<file path="config.mk">
export PLATFORM = asap7
export DESIGN_NAME = alu_arbiter
export DESIGN_NICKNAME = d
export VERILOG_FILES = /design/src/rtl/alu_arbiter.sv
export SDC_FILE = /design/constraint.sdc
export NUM_CORES = 1
export LEC_CHECK = 0
export BUFFER_PORTS_ARGS = -buffer_cell BUFx2_ASAP7_75t_R
export CAP_MARGIN = 20
export CELL_PAD_IN_SITES_DETAIL_PLACEMENT = 0
export CELL_PAD_IN_SITES_GLOBAL_PLACEMENT = 1
export CORE_MARGIN = 1
export CORE_UTILIZATION = 36
export CORNER = BC
export DETAILED_ROUTE_END_ITERATION = 6
export GPL_TIMING_DRIVEN = 0
export HOLD_SLACK_MARGIN = 5.0
export PLACE_DENSITY_LB_ADDON = 0.1
export SLEW_MARGIN = 20
export SYNTH_ARGS = -nofsm -noshare
export SYNTH_HDL_FRONTEND = slang
export SYNTH_SLANG_ARGS = --single-unit
</file>
<file path="constraint.sdc">
# times in ps, capacitances in fF
create_clock -name clk -period 190 [get_ports clk]
set_input_delay 9.5 -clock clk [delete_from_list [all_inputs] [get_ports clk]]
set_output_delay 9.5 -clock clk [all_outputs]
set_load 2 [all_outputs]
</file>
<file path="src/rtl/alu_arbiter.sv">
// Round-robin arbiter that shares one combinational ALU between two requesters.
// Operands are registered before the ALU. The result returns on a valid/ready response channel.
module alu_arbiter #(
    parameter int WIDTH = 16
) (
    input  logic             clk,
    input  logic             rst,
    input  logic             req0_valid,
    output logic             req0_ready,
    input  logic [1:0]       req0_op,
    input  logic [WIDTH-1:0] req0_a,
    input  logic [WIDTH-1:0] req0_b,
    input  logic             req1_valid,
    output logic             req1_ready,
    input  logic [1:0]       req1_op,
    input  logic [WIDTH-1:0] req1_a,
    input  logic [WIDTH-1:0] req1_b,
    output logic [1:0]       alu_op,
    output logic [WIDTH-1:0] alu_i0,
    output logic [WIDTH-1:0] alu_i1,
    input  logic [WIDTH-1:0] alu_o,
    input  logic             alu_cout,
    output logic             rsp_valid,
    input  logic             rsp_ready,
    output logic             rsp_id,
    output logic [WIDTH-1:0] rsp_data,
    output logic             rsp_cout,
    output logic             rsp_zero,
    output logic             busy
);

    // state | meaning
    // IDLE  | waiting for a request; grant is evaluated here only
    // EXEC  | operand registers drive the ALU; its result is captured at the end of the cycle
    // RESP  | response is held stable until the consumer takes it
    typedef enum logic [1:0] {IDLE, EXEC, RESP} state_t;

    state_t           state_q, state_d;
    logic             last_grant_q, last_grant_d;
    logic [1:0]       op_q, op_d;
    logic [WIDTH-1:0] a_q, a_d;
    logic [WIDTH-1:0] b_q, b_d;
    logic             id_q, id_d;
    logic             rsp_valid_q, rsp_valid_d;
    logic             rsp_id_q, rsp_id_d;
    logic [WIDTH-1:0] rsp_data_q, rsp_data_d;
    logic             rsp_cout_q, rsp_cout_d;
    logic             rsp_zero_q, rsp_zero_d;

    logic grant_vld;
    logic grant_id;

    always_comb begin
        grant_vld = 1'b0;
        grant_id  = 1'b0;
        if (state_q == IDLE) begin
            if (req0_valid && req1_valid) begin
                grant_vld = 1'b1;
                grant_id  = ~last_grant_q;
            end else if (req0_valid) begin
                grant_vld = 1'b1;
                grant_id  = 1'b0;
            end else if (req1_valid) begin
                grant_vld = 1'b1;
                grant_id  = 1'b1;
            end
        end
    end

    assign req0_ready = grant_vld && !grant_id;
    assign req1_ready = grant_vld && grant_id;

    always_comb begin
        state_d      = state_q;
        last_grant_d = last_grant_q;
        op_d         = op_q;
        a_d          = a_q;
        b_d          = b_q;
        id_d         = id_q;
        rsp_valid_d  = rsp_valid_q;
        rsp_id_d     = rsp_id_q;
        rsp_data_d   = rsp_data_q;
        rsp_cout_d   = rsp_cout_q;
        rsp_zero_d   = rsp_zero_q;
        case (state_q)
            IDLE: begin
                if (grant_vld) begin
                    op_d         = grant_id ? req1_op : req0_op;
                    a_d          = grant_id ? req1_a  : req0_a;
                    b_d          = grant_id ? req1_b  : req0_b;
                    id_d         = grant_id;
                    last_grant_d = grant_id;
                    state_d      = EXEC;
                end
            end
            EXEC: begin
                rsp_data_d  = alu_o;
                rsp_cout_d  = alu_cout;
                rsp_zero_d  = (alu_o == '0);
                rsp_id_d    = id_q;
                rsp_valid_d = 1'b1;
                state_d     = RESP;
            end
            RESP: begin
                if (rsp_ready) begin
                    rsp_valid_d = 1'b0;
                    state_d     = IDLE;
                end
            end
            default: state_d = IDLE;
        endcase
    end

    // last_grant resets to 1 so that requester 0 wins the first tie.
    always_ff @(posedge clk) begin
        if (rst) begin
            state_q      <= IDLE;
            last_grant_q <= 1'b1;
            op_q         <= '0;
            a_q          <= '0;
            b_q          <= '0;
            id_q         <= 1'b0;
            rsp_valid_q  <= 1'b0;
            rsp_id_q     <= 1'b0;
            rsp_data_q   <= '0;
            rsp_cout_q   <= 1'b0;
            rsp_zero_q   <= 1'b0;
        end else begin
            state_q      <= state_d;
            last_grant_q <= last_grant_d;
            op_q         <= op_d;
            a_q          <= a_d;
            b_q          <= b_d;
            id_q         <= id_d;
            rsp_valid_q  <= rsp_valid_d;
            rsp_id_q     <= rsp_id_d;
            rsp_data_q   <= rsp_data_d;
            rsp_cout_q   <= rsp_cout_d;
            rsp_zero_q   <= rsp_zero_d;
        end
    end

    assign alu_op    = op_q;
    assign alu_i0    = a_q;
    assign alu_i1    = b_q;
    assign rsp_valid = rsp_valid_q;
    assign rsp_id    = rsp_id_q;
    assign rsp_data  = rsp_data_q;
    assign rsp_cout  = rsp_cout_q;
    assign rsp_zero  = rsp_zero_q;
    assign busy      = (state_q != IDLE);

endmodule

</file>
<file path="asap7_excerpts/config.mk">
# From asap7/config.mk (excerpt)
# A value set with ?= is a default, which the design's own settings replace.
export DONT_USE_CELLS          = *x1p*_ASAP7* *xp*_ASAP7*
export DONT_USE_CELLS          += SDF* ICG*
export PLACE_DENSITY ?= 0.60
export MIN_ROUTING_LAYER       ?= M2
export MIN_CLK_ROUTING_LAYER   ?= M4
export MAX_ROUTING_LAYER       ?= M7
</file>
<file path="asap7_excerpts/tech.lef">
# From asap7/lef/asap7_tech_1x_201209.lef (excerpt)
LAYER M2
  TYPE ROUTING ;
  DIRECTION HORIZONTAL ;
  WIDTH 0.018 ;
  PITCH 0.045 0.036 ;
END M2
LAYER M3
  TYPE ROUTING ;
  DIRECTION VERTICAL ;
  PITCH 0.036 ;
  WIDTH 0.018 ;
END M3
LAYER M4
  TYPE ROUTING ;
  DIRECTION HORIZONTAL ;
  PITCH 0.048 ;
  WIDTH 0.024 ;
END M4
LAYER M5
  TYPE ROUTING ;
  DIRECTION VERTICAL ;
  PITCH 0.048 ;
  WIDTH 0.024 ;
END M5
LAYER M6
  TYPE ROUTING ;
  DIRECTION HORIZONTAL ;
  PITCH 0.064 ;
  WIDTH 0.032 ;
END M6
LAYER M7
  TYPE ROUTING ;
  DIRECTION VERTICAL ;
  PITCH 0.064 ;
  WIDTH 0.032 ;
  TYPE ROUTING ;
  DIRECTION VERTICAL ;
END M7
# From asap7/lef/asap7sc7p5t_28_R_1x_220121a.lef (excerpt)
SITE asap7sc7p5t
  CLASS CORE ;
  SIZE 0.054 BY 0.270 ;
END asap7sc7p5t
</file>
<file path="asap7_excerpts/setRC.tcl">
# From asap7/setRC.tcl (excerpt)
# kohm/um and fF/um, for estimates until the routed wires are extracted.
set_layer_rc -layer M2 -resistance 4.62311E-02 -capacitance 1.84542E-01
set_layer_rc -layer M3 -resistance 3.63251E-02 -capacitance 1.53955E-01
set_layer_rc -layer M4 -resistance 2.03083E-02 -capacitance 1.89434E-01
set_layer_rc -layer M5 -resistance 1.93005E-02 -capacitance 1.71593E-01
set_layer_rc -layer M6 -resistance 1.18619E-02 -capacitance 1.76146E-01
set_layer_rc -layer M7 -resistance 1.25311E-02 -capacitance 1.47030E-01
set_wire_rc -signal -resistance 3.23151E-02 -capacitance 1.73323E-01
set_wire_rc -clock -resistance 5.13971E-02 -capacitance 1.44549E-01
</file>
<file path="asap7_excerpts/cells.lib">
/* Parts of the Liberty data used for synthesis and timing (excerpt, values as in the source).
   Cells: for some kinds of gate, the type with the most total area after synthesis of the first
   run. Some cells of the worst setup path after synthesis of the first run are included. Delay
   tables are given for some arcs of that path, cut to the rows and columns near its slews and
   loads. Units and nominal conditions, the same in each file, are given once. Other cells,
   attributes and tables are omitted. */
/* asap7/lib/NLDM/asap7sc7p5t_INVBUF_RVT_FF_nldm_220122.lib.gz */
library (asap7sc7p5t_INVBUF_RVT_FF_nldm_211120) {
  delay_model : table_lookup;
  capacitive_load_unit (1,ff);
  leakage_power_unit : "1pW";
  time_unit : "1ps";
  voltage_unit : "1V";
  input_threshold_pct_fall : 50;
  input_threshold_pct_rise : 50;
  nom_temperature : 0;
  nom_voltage : 0.77;
  output_threshold_pct_fall : 50;
  output_threshold_pct_rise : 50;
  slew_lower_threshold_pct_fall : 10;
  slew_lower_threshold_pct_rise : 10;
  slew_upper_threshold_pct_fall : 90;
  slew_upper_threshold_pct_rise : 90;
  operating_conditions (PVT_0P77V_0C) {
    process : 1;
    temperature : 0;
    voltage : 0.77;
  }
  lu_table_template (delay_template_7x7_x1) {
    variable_1 : input_net_transition;
    variable_2 : total_output_net_capacitance;
  }
  cell (INVx4_ASAP7_75t_R) {
    area : 0.08748;
    pin (Y) {
      direction : output;
      function : "!A";
      timing () {
        related_pin : "A";
        timing_sense : negative_unate;
        timing_type : combinational;
        cell_fall (delay_template_7x7_x1) {
          index_1 ("5, 10, 20");
          index_2 ("2.88, 5.76");
          values ( \
            "4.56909, 6.31053", \
            "5.67323, 7.83062", \
            "7.1301, 9.94438" \
          );
        }
      }
    }
    pin (A) {
      direction : input;
      capacitance : 2.5933;
    }
  }
}
/* asap7/lib/NLDM/asap7sc7p5t_OA_RVT_FF_nldm_211120.lib.gz */
library (asap7sc7p5t_OA_RVT_FF_nldm_211120) {
  cell (OA21x2_ASAP7_75t_R) {
    area : 0.10206;
    leakage_power () {
      value : 118.393;
    }
    pin (Y) {
      direction : output;
      function : "(A1 * B) + (A2 * B)";
    }
    pin (A1) {
      direction : input;
      capacitance : 0.618357;
    }
    pin (A2) {
      direction : input;
      capacitance : 0.64849;
    }
    pin (B) {
      direction : input;
      capacitance : 0.636321;
    }
  }
}
/* asap7/lib/NLDM/asap7sc7p5t_SIMPLE_RVT_FF_nldm_211120.lib.gz */
library (asap7sc7p5t_SIMPLE_RVT_FF_nldm_250407) {
  lu_table_template (delay_template_7x7) {
    variable_1 : input_net_transition;
    variable_2 : total_output_net_capacitance;
  }
  cell (AND3x2_ASAP7_75t_R) {
    area : 0.10206;
    pin (Y) {
      direction : output;
      function : "(A * B * C)";
      timing () {
        related_pin : "A";
        timing_sense : positive_unate;
        timing_type : combinational;
        cell_rise (delay_template_7x7) {
          index_1 ("5, 10");
          index_2 ("1.44, 2.88");
          values ( \
            "19.7908, 22.7188", \
            "21.0839, 24.0122" \
          );
        }
      }
    }
    pin (A) {
      direction : input;
      capacitance : 0.654126;
    }
    pin (B) {
      direction : input;
      capacitance : 0.612335;
    }
    pin (C) {
      direction : input;
      capacitance : 0.645518;
    }
  }
  cell (OR3x1_ASAP7_75t_R) {
    area : 0.08748;
    cell_leakage_power : 72.8067;
    leakage_power () {
      value : 72.8067;
    }
    pin (Y) {
      direction : output;
      function : "(A) + (B) + (C)";
      timing () {
        related_pin : "B";
        timing_sense : positive_unate;
        timing_type : combinational;
        cell_rise (delay_template_7x7) {
          index_1 ("10, 20, 40");
          index_2 ("0.72, 1.44");
          values ( \
            "11.9354, 14.0183", \
            "14.0867, 16.209", \
            "16.8454, 18.9615" \
          );
        }
      }
    }
    pin (A) {
      direction : input;
      capacitance : 0.653695;
    }
    pin (B) {
      direction : input;
      capacitance : 0.613187;
    }
    pin (C) {
      direction : input;
      capacitance : 0.646268;
    }
  }
}
/* asap7/lib/NLDM/asap7sc7p5t_SEQ_RVT_FF_nldm_220123.lib */
library (asap7sc7p5t_SEQ_RVT_FF_nldm_220123) {
  lu_table_template (delay_template_7x7) {
    variable_1 : input_net_transition;
    variable_2 : total_output_net_capacitance;
  }
  cell (DFFHQNx1_ASAP7_75t_R) {
    area : 0.2916;
    leakage_power () {
      value : 150.698;
    }
    pin (QN) {
      direction : output;
      function : "IQN";
      timing () {
        related_pin : "CLK";
        timing_sense : non_unate;
        timing_type : rising_edge;
        cell_rise (delay_template_7x7) {
          index_1 ("5, 10");
          index_2 ("2.88, 5.76");
          values ( \
            "42.5329, 51.6495", \
            "44.0722, 53.2093" \
          );
        }
      }
    }
    pin (CLK) {
      direction : input;
      capacitance : 0.52201;
    }
    pin (D) {
      direction : input;
      capacitance : 0.62135;
    }
    ff (IQN,IQNN) {
      clocked_on : "CLK";
      next_state : "!D";
    }
  }
}
</file>
The excerpt's cells in the synthesized netlist of the first run
{"cell": "DFFHQNx1", "count": 58, "area_um2": 16.913}
{"cell": "OR3x1", "count": 69, "area_um2": 6.036}
{"cell": "OA21x2", "count": 35, "area_um2": 3.572}
{"cell": "AND3x2", "count": 27, "area_um2": 2.756}
{"cell": "INVx4", "count": 2, "area_um2": 0.175}
{"cell": "other types (19)", "count": 153, "area_um2": 11.649}
{"cell": "total", "count": 344, "area_um2": 41.101}

Cell delays on the worst setup path before layout of the first run
OpenSTA, ideal clock, no wires.
{"block": "synth_launch", "path_kind": "reg2reg", "launch_clk_at_ps": 0.0}
{"cell": "DFFHQNx1", "arc": "CLK -> QN", "edges": "rise -> rise", "in_slew_ps": 0.0, "load_fF": 3.36, "arc_delay_ps": 42.5, "out_arrival_ps": 42.5}
{"cell": "AND2x4", "arc": "A -> Y", "edges": "rise -> rise", "in_slew_ps": 28.6, "load_fF": 3.68, "arc_delay_ps": 18.6, "out_arrival_ps": 61.1}
{"cell": "INVx4", "arc": "A -> Y", "edges": "rise -> fall", "in_slew_ps": 9.9, "load_fF": 3.54, "arc_delay_ps": 6.1, "out_arrival_ps": 67.2}
{"cell": "AO211x2", "arc": "B -> Y", "edges": "fall -> fall", "in_slew_ps": 7.1, "load_fF": 6.89, "arc_delay_ps": 25.4, "out_arrival_ps": 92.7}
{"cell": "INVx4", "arc": "A -> Y", "edges": "fall -> rise", "in_slew_ps": 20.9, "load_fF": 8.21, "arc_delay_ps": 13.5, "out_arrival_ps": 106.2}
{"cell": "BUFx6f", "arc": "A -> Y", "edges": "rise -> rise", "in_slew_ps": 17.2, "load_fF": 7.46, "arc_delay_ps": 17.2, "out_arrival_ps": 123.4}
{"cell": "OR3x1", "arc": "B -> Y", "edges": "rise -> rise", "in_slew_ps": 11.1, "load_fF": 0.65, "arc_delay_ps": 12.0, "out_arrival_ps": 135.3}
{"cell": "AND3x2", "arc": "A -> Y", "edges": "rise -> rise", "in_slew_ps": 6.9, "load_fF": 0.62, "arc_delay_ps": 18.6, "out_arrival_ps": 153.9}
{"block": "synth_path_end", "arrival_ps": 153.9, "required_ps": 174.8, "slack_ps": 20.9}

==> results.py, run 1 <==
metrics = {
    "min_path": {
        "hold_class": "input port to register",
        "holdPathStages": 5,
    },
    "logic_synthesis": {
        "synth_cells": 344,
        "yosys-top-cells-count": "OR3x1, INVx1, DFFHQNx1, OA21x2, AND3x2",
        "yosysMostFrequentCell": "OR3x1",
        "seq_area_frac_synth": 0.411,
        "netlist.area_leader.share": 0.411,
        "synth_area_leaders": "DFFHQNx1, OR3x1, OA21x2",
        "yosysTopAreaCell": "DFFHQNx1",
        "ys.flop_type": "DFFHQNx1",
        "syn_avg_cell_area_sq_um": 0.119,
        "synth_area_sq_um": 41.1,
        "async_flop_share": 0,
        "synth_nets": 434,
        "yosys_warnings": 1,
        "synth_seq_cells": 58,
        "yosysUniqueCellTypes": 24,
    },
    "layout": {
        "fin_util": 0.616,
        "diodes": 0,
        "nFillCells": 647,
        "regArea_sq_um": 16.9,
        "multiInputGateArea_sq_um": 18.9,
        "area_growth_pct": 67.9,
        "nets": 771,
        "drive_above_1_share": 0.669,
    },
    "grt": {
        "grt_max_degree": 20,
        "grt_pass1_vias": 4157,
        "grt_pass1_wl_um": 1860,
        "grt-ovfl-total": 0,
        "track_usage": 0.0889,
    },
    "timing": {
        "fin_crit_sh": 0.970,
        "fin_setup_tns_ps": 0,
        "setup_viol": 0,
        "worst_slew_pin_slew_ps": 53.7,
        "rsz0062_at_grt": "no",
        "fin_crit_ps": 184,
        "fmaxAchievable_mhz": 5430,
        "slew_viol_final": 0,
        "skew_ps": 2.82,
        "max_slew_margin": 0.832,
        "hold_viol": 0,
    },
    "floorplanning": {
        "die_height_um": 12.7,
        "dieArea_sq_um": 161,
        "die_w_um": 12.7,
        "start_util": 0.367,
        "core.rowCount": 39,
        "core_area_sq_um": 112,
        "ioPinCount": 147,
    },
    "clocking": {
        "insertion_delay_ps": 46,
        "cts.path.max_buffers": 2,
        "cts_buffers": 9,
        "clock_sinks": 58,
        "clk_pin_slew_ps": 14,
        "cts_tree": "done",
        "cts_root_buf": "BUFx4",
        "htree_levels": 3,
    },
    "setup_path": {
        "critPathKind": "register to register",
        "cp.required_ps": 228,
        "cp-end-kind": "register",
        "r2r_cells": 8,
        "crit_fanout": 10,
        "cp.arrival_ps": 223,
        "cp-start-kind": "register",
    },
    "detailed_routing": {
        "viasPerCell": 5.78,
        "drt-total-wl_um": 1230,
        "wl_per_cell_um": 1.61,
        "first_pass_iters": 2,
        "drc": 0,
        "antenna_left": 0,
        "vias": 4408,
        "drt_iter0_drc": 49,
    },
    "job": {
        "cap_violations": 0,
    },
    "power_and_ir_drop": {
        "finalPower_mw": 1.51,
        "p_per_area_nw_per_um2": 21800,
        "vdd_drop_max_uv": 9630,
        "leakagePower_nw": 42.9,
    },
    "placement": {
        "portBuffers": 146,
        "place_congestion": 0.540,
        "hpwlAfterDp_um": 827,
    },
    "run_status": {
        "status": "completed",
    },
}
metrics by stage:
| stage | area [sq um] | hold slack [ps] | setup WS [ps] | std cells |
|---|---|---|---|---|
| floorplan | 41.1 | 4.23 | 20.9 | 344 |
| global placement | 54.0 | 24.4 | 10.5 | 568 |
| detailed placement | 54.0 | 23.9 | 9.65 | 568 |
| CTS | 64.6 | -9.21 | 5.92 | 703 |
| global route | 69.0 | 5.68 | 0.401 | 763 |
| finish | 69.0 | 7.30 | 5.70 | 763 |
critical path, cell delays in order (launching register included):
cell,delay (ps)
DFFHQNx1,41
AND2x4,21
INVx4,6
AO211x2,22
BUFx3,20
BUFx4f,19
OR3x1,13
AND3x2,19
BUFx2,13
final cells by class:
type                    instances  area share
well taps                      78      0.0330
inverters                      63      0.0414
multi-input cells             194       0.274
flip-flops and latches         58       0.245
clock buffers                  15      0.0268
repair buffers                327       0.346
plain buffers                  28      0.0334
logic make-up after synthesis:
family / after synthesis / synth area share
compound gates: 79 / 0.201
buf+inv: 92 / 0.128
flops: 58 / 0.411
simple gates: 115 / 0.259
timing repair:
| item | in CTS | in global routing |
|---|---|---|
| endpoints found under the setup margin | 1 | 6 |
| gates resized for setup | 0 | 3 |
| hold buffers | 118 | 60 |
| cloned | 0 | 0 |
| setup buffers | 3 | 0 |
| pin swaps | 1 | 1 |
| hold endpoints to repair | 55 | 34 |
routing by layer:
metal  wire length, um  up-vias  track usage
M1                   -     1832            -
M2                 472     2204        0.184
M3                 568      283        0.171
M4                 114       89       0.0398
M5                  69        0       0.0439
M6                   0        0            0
M7                   0        -            0
cell usage in the layout (no fill, tap or decap), drive strengths merged:
cell,Yosys,final
BUF,29,370
OR3,69,69
INV,63,63
DFFHQN,58,58
OA21,35,35
AND3,35,35
AO21,21,21
OA211,19,19
OR4,3,3
AND2,3,3
AO211,1,1
NAND2,1,1
AOI21,1,1
OR2,1,1
AOI211,1,1
NOR2,1,1
OR5,1,1
NOR3,1,1
AO32,1,1
state kept, by name (all words and copies together) (netlist names):
name,flops
rsp_cout,1
alu_i0,16
alu_i1,16
rsp_zero,1
rsp_data,16
last_grant_q,1
alu_op,2
state_q,2
rsp_valid,1
rsp_id,1
id_q,1
where the power goes:
group / leakage (nW) / switching [mW] / internal, mW / total (mW)
Clock: 1.49 / 0.171 / 0.233 / 0.404
Combinational: 32.1 / 0.237 / 0.310 / 0.547
Sequential: 9.31 / 0.0156 / 0.541 / 0.556
Total: 42.9 / 0.424 / 1.08 / 1.51
final timing paths:
kind | to | slack, ps | startpoint
hold / removal | state_q[1]$_SDFFE_PP0P_ | 7 | rsp_ready
setup reg to reg | alu_i0[3]$_SDFFE_PP0P_ | 6 | state_q[1]$_SDFFE_PP0P_
setup / recovery | alu_i0[3]$_SDFFE_PP0P_ | 6 | state_q[1]$_SDFFE_PP0P_
hold reg to reg | rsp_id$_SDFFE_PP0P_ | 52 | id_q$_SDFFE_PP0P_
No activity file was read; power rests on OpenSTA's default activity.
==> run 2, diff against run 1 <==
clock period = 210 ps   (was 190 ps; I/O delays follow)
==> run 2 against run 1 <==
  * Clock skew about the same
  * Final cell count up 0.13%
  * Power down 8.7%
  * Critical path type is now register to primary output
  * Largest cell class unchanged
  * Highest routed layer unchanged
==> results.py, run 2 (synthesis gave the netlist of run 1 again) <==
metrics = {
    "grt": {
        "track_usage": 0.0890,
        "grt_max_degree": 11,
        "grt_pass1_wl_um": 1870,
        "grt_pass1_vias": 4195,
        "grt-ovfl-total": 0,
    },
    "clocking": {
        "cts.path.max_buffers": 2,
        "cts_buffers": 9,
        "insertion_delay_ps": 46,
        "cts_root_buf": "BUFx4",
        "clock_sinks": 58,
        "clk_pin_slew_ps": 14,
        "cts_tree": "done",
        "htree_levels": 3,
    },
    "setup_path": {
        "crit_fanout": 10,
        "path_delay_family": "buffers and inverters",
        "cpMostUsedCell": "INVx4",
        "cp.required_ps": 200,
        "cp-end-kind": "primary output",
        "critPathSlowestCell": "DFFHQNx1",
        "crit_chain": "AND2x4 -> INVx4 -> AO211x2 -> INVx4 -> BUFx6f -> BUFx2",
        "cp-start-kind": "register",
        "cp.buffers_inverters": 4,
        "cp.arrival_ps": 188,
        "critPathKind": "register to primary output",
        "cpPeakStageDelay_ps": 41,
    },
    "detailed_routing": {
        "top_layer": "M5",
        "wl_m2_um": 466,
        "route.m3.wl_um": 563,
        "wl_per_cell_um": 1.59,
        "drt_iter0_drc": 54,
        "first_pass_iters": 3,
        "vias": 4329,
        "drc": 0,
        "wl_m4_um": 113,
        "antenna_left": 0,
        "drt-total-wl_um": 1210,
        "viasPerCell": 5.67,
    },
    "timing": {
        "setup_viol": 0,
        "slew_viol_final": 0,
        "fmaxAchievable_mhz": 5030,
        "rsz0062_at_grt": "no",
        "fin_setup_tns_ps": 0,
        "max_slew_margin": 0.829,
        "skew_ps": 2.82,
        "fin_crit_sh": 0.947,
        "fin_crit_ps": 199,
        "whs_ps": 8.05,
        "worst_slew_pin_slew_ps": 54.7,
        "hold_viol": 0,
        "fin_ws_ps": 11.0,
    },
    "floorplanning": {
        "core.rowCount": 39,
        "start_util": 0.367,
        "die_height_um": 12.7,
        "core_area_sq_um": 112,
        "dieArea_sq_um": 161,
        "ioPinCount": 147,
        "die_w_um": 12.7,
    },
    "power_and_ir_drop": {
        "vdd_drop_max_uv": 8760,
        "leakagePower_nw": 43.0,
        "p_per_area_nw_per_um2": 19900,
    },
    "layout": {
        "nFillCells": 666,
        "final_common_cell": "BUFx2",
        "nets": 772,
        "drive_above_1_share": 0.669,
        "mostFrequentLayoutCells": "BUFx2, OR3x1, INVx1",
        "stdcell_count": 764,
        "diodes": 0,
        "regArea_sq_um": 16.9,
        "fin_util": 0.617,
        "multiInputGateArea_sq_um": 18.9,
        "area_growth_pct": 68.1,
    },
    "placement": {
        "portBuffers": 146,
        "placedCellCount": 568,
        "hpwlAfterDp_um": 827,
        "place_ws_ps": 29.7,
        "place_congestion": 0.540,
    },
    "run_status": {
        "status": "completed",
    },
    "job": {
        "cap_violations": 0,
    },
    "min_path": {
        "hold_class": "input port to register",
    },
}
run 2: worst paths after layout:
| kind | startpoint | endpoint | slack (ps) | cells past startpoint |
|---|---|---|---|---|
| max | state_q[1]$_SDFFE_PP0P_ | req1_ready | 11 | 6 |
| min | rsp_ready | state_q[1]$_SDFFE_PP0P_ | 8 | 5 |
| min reg2reg | id_q$_SDFFE_PP0P_ | rsp_id$_SDFFE_PP0P_ | 52 | 2 |
| max reg2reg | state_q[1]$_SDFFE_PP0P_ | alu_i0[14]$_SDFFE_PP0P_ | 18 | 8 |
run 2: per-stage QoR:
stage	cell area, sq um	power (mW)
after floorplan	41.1	0.805
after global placement	54.0	0.928
after detailed placement	54.0	0.929
after CTS	64.7	1.35
after global routing	69.1	1.42
final	69.1	1.38
run 2: repair_timing:
| item | in CTS | in global routing |
|---|---|---|
| cloned | 0 | 0 |
| hold endpoints to repair | 55 | 34 |
| endpoints found under the setup margin | 1 | 1 |
| hold buffers | 120 | 58 |
| resized for setup | 0 | 0 |
| setup buffers | 1 | 2 |
run 2: per-layer routing:
| layer | up-vias | track usage |
|---|---|---|
| M5 | 0 | 0.0433 |
| M4 | 87 | 0.0402 |
| M2 | 2144 | 0.184 |
| M3 | 264 | 0.171 |
| M1 | 1834 | - |
| M6 | 0 | 0 |
| M7 | - | 0 |
run 2: worst min-delay path: cells and delay by family:
kind,cells,cell delay (ps)
and+or+nand+nor,1,13
buffers and inverters,3,35
AOI/OAI and AO/OA,1,6
run 2: layout make-up:
class | count | share of cell area
repair buffers | 327 | 0.346
inverters | 63 | 0.0411
plain buffers | 29 | 0.0350
multi-input cells | 194 | 0.274
clock buffers | 15 | 0.0268
well taps | 78 | 0.0329
flip-flops and latches | 58 | 0.245
run 2: report_power, final:
part	internal (mW)	switching (mW)	total (mW)	leakage (nW)
Combinational	0.290	0.217	0.507	32.2
Sequential	0.489	0.0142	0.504	9.31
Clock	0.211	0.154	0.365	1.49
Total	0.991	0.385	1.38	43.0
==> run 3, diff against run 2 <==
CORE_UTILIZATION = 37   (was 36)
CTS_BUF_LIST = BUFx4_ASAP7_75t_R BUFx8_ASAP7_75t_R   (was unset)
==> run 3 against run 2 <==
  * Combinational power hardly changed
  * Sequential share of layout area up 0.12 points
  * Global-route usage grew 0.35 points
  * Via count grew 2.3%
  * Flip-flop and latch count did not move
  * Register-to-register slack gained 9 ps
  * Critical endpoint unchanged
  * Non-clock buffer count is the same
  * Utilization increased by 2.3 points
  * Final area shrank 0.51%
==> results.py, run 3 (synthesis gave the netlist of run 1 again) <==
metrics = {
    "detailed_routing": {
        "wl_per_cell_um": 1.62,
        "viasPerCell": 5.80,
        "antenna_left": 0,
        "drc": 0,
        "drt-total-wl_um": 1230,
        "vias": 4429,
        "drt_iter0_drc": 36,
        "first_pass_iters": 3,
    },
    "timing": {
        "setup_viol": 0,
        "hold_viol": 0,
        "fin_crit_sh": 0.957,
        "skew_ps": 2.31,
        "slew_viol_final": 0,
        "rsz0062_at_grt": "no",
        "fmaxAchievable_mhz": 4970,
        "worst_slew_pin_slew_ps": 51.7,
        "max_slew_margin": 0.839,
        "fin_crit_ps": 201,
        "fin_ws_ps": 8.93,
        "fin_setup_tns_ps": 0,
    },
    "power_and_ir_drop": {
        "pwr-share-clk": 0.233,
        "comb_power_share": 0.386,
        "p_sw_mw": 0.394,
        "vdd_drop_max_uv": 8420,
        "power_frac_seq": 0.382,
        "leakagePower_nw": 42.7,
        "p_per_area_nw_per_um2": 19200,
        "p_int_mw": 0.924,
        "switching_share": 0.299,
    },
    "setup_path": {
        "cp.required_ps": 200,
        "crit_chain": "AND2x4 -> INVx4 -> AO211x2 -> INVx4 -> BUFx6f -> BUFx2",
        "cpPeakStageDelay_ps": 41,
        "cp.arrival_ps": 191,
        "critPathKind": "register to primary output",
        "cp-end-kind": "primary output",
        "cpMostUsedCell": "INVx4",
        "crit_fanout": 10,
        "critPathSlowestCell": "DFFHQNx1",
        "cp-start-kind": "register",
    },
    "grt": {
        "track_usage": 0.0925,
        "grt_max_degree": 11,
        "grt-ovfl-total": 0,
        "grt_pass1_vias": 4170,
        "grt_pass1_wl_um": 1820,
    },
    "layout": {
        "stdcell_count": 763,
        "diodes": 0,
        "nets": 772,
        "nFillCells": 622,
        "area_growth_pct": 67.3,
        "final_common_cell": "BUFx2",
        "mostFrequentLayoutCells": "BUFx2, OR3x1, INVx1",
        "drive_above_1_share": 0.670,
    },
    "floorplanning": {
        "die_w_um": 12.5,
        "core_area_sq_um": 107,
        "start_util": 0.382,
        "die_height_um": 12.5,
        "ioPinCount": 147,
        "core.rowCount": 38,
        "dieArea_sq_um": 157,
    },
    "min_path": {
        "hold_class": "input port to register",
    },
    "clocking": {
        "cts_root_buf": "BUFx4",
        "cts_buffers": 9,
        "htree_levels": 3,
        "cts.path.max_buffers": 2,
        "cts_resized": 0,
        "cts_tree": "done",
        "insertion_delay_ps": 45,
        "clock_sinks": 58,
        "clk_pin_slew_ps": 16,
    },
    "placement": {
        "place_ws_ps": 29.7,
        "hpwlAfterDp_um": 829,
        "placedCellCount": 566,
        "place_congestion": 0.532,
        "portBuffers": 146,
    },
    "run_status": {
        "status": "completed",
    },
    "job": {
        "cap_violations": 0,
    },
}
[run 3: cell count changes in the layout (fill, tap and decap cells not counted), sizes merged]
cell  change
INV       +5
BUF       -4
[run 3: final timing paths]
| check | cells after the start | from | to | slack (ps) |
|---|---|---|---|---|
| max | 6 | state_q[1]$_SDFFE_PP0P_ | req1_ready | 9 |
| min | 5 | rsp_ready | state_q[1]$_SDFFE_PP0P_ | 7 |
| max reg2reg | 7 | state_q[0]$_SDFFE_PP0P_ | alu_i1[14]$_SDFFE_PP0P_ | 27 |
| min reg2reg | 2 | id_q$_SDFFE_PP0P_ | rsp_id$_SDFFE_PP0P_ | 51 |
[run 3: timing repair]
item,in CTS,in global routing
setup buffers,1,3
hold buffers,117,60
setup endpoints to repair,1,1
endpoints found under the hold margin,55,34
[run 3: final cells by class]
cell class              count  area, sq um  area share
plain buffers              29         2.42      0.0352
clock buffers              11         1.20      0.0174
clock inverters             5        0.350     0.00509
inverters                  63         2.84      0.0413
multi-input cells         194         18.9       0.275
flip-flops and latches     58         16.9       0.246
well taps                  76         2.22      0.0322
repair buffers            327         23.9       0.348
[run 3: worst max-delay path, delay by kind of cell, from the launching register on]
| kind | cells | cell delay, ps |
|---|---|---|
| buf+inv | 4 | 54 |
| simple gates | 1 | 20 |
| compound gates | 1 | 25 |
| flops | 1 | 41 |
[run 3: metal layers]
metal	wire, um	track usage	up-vias
M3	530	0.165	287
M6	0	0	0
M4	143	0.0529	85
M5	96	0.0520	2
M7	0	0	-
M1	-	-	1835
M2	463	0.191	2220
[run 3: power groups by stage]
stage / combinational [mW] / sequential [mW] / clock (mW)
finish: 0.509 / 0.503 / 0.307
global route: 0.532 / 0.505 / 0.325
CTS: 0.475 / 0.504 / 0.312
detailed placement: 0.411 / 0.518 / 0
global placement: 0.411 / 0.517 / 0
floorplan: 0.288 / 0.516 / 0
[run 3: stage by stage]
stage,hold WS [ps],instance area [sq um],total power [mW],utilization
after global placement,23.2,54.0,0.928,0.502
after CTS,-9.13,64.1,1.29,0.597
final,6.70,68.8,1.32,0.640
after global routing,5.70,68.8,1.36,0.640
after floorplan,5.23,41.1,0.805,-
after detailed placement,23.5,54.0,0.929,0.502
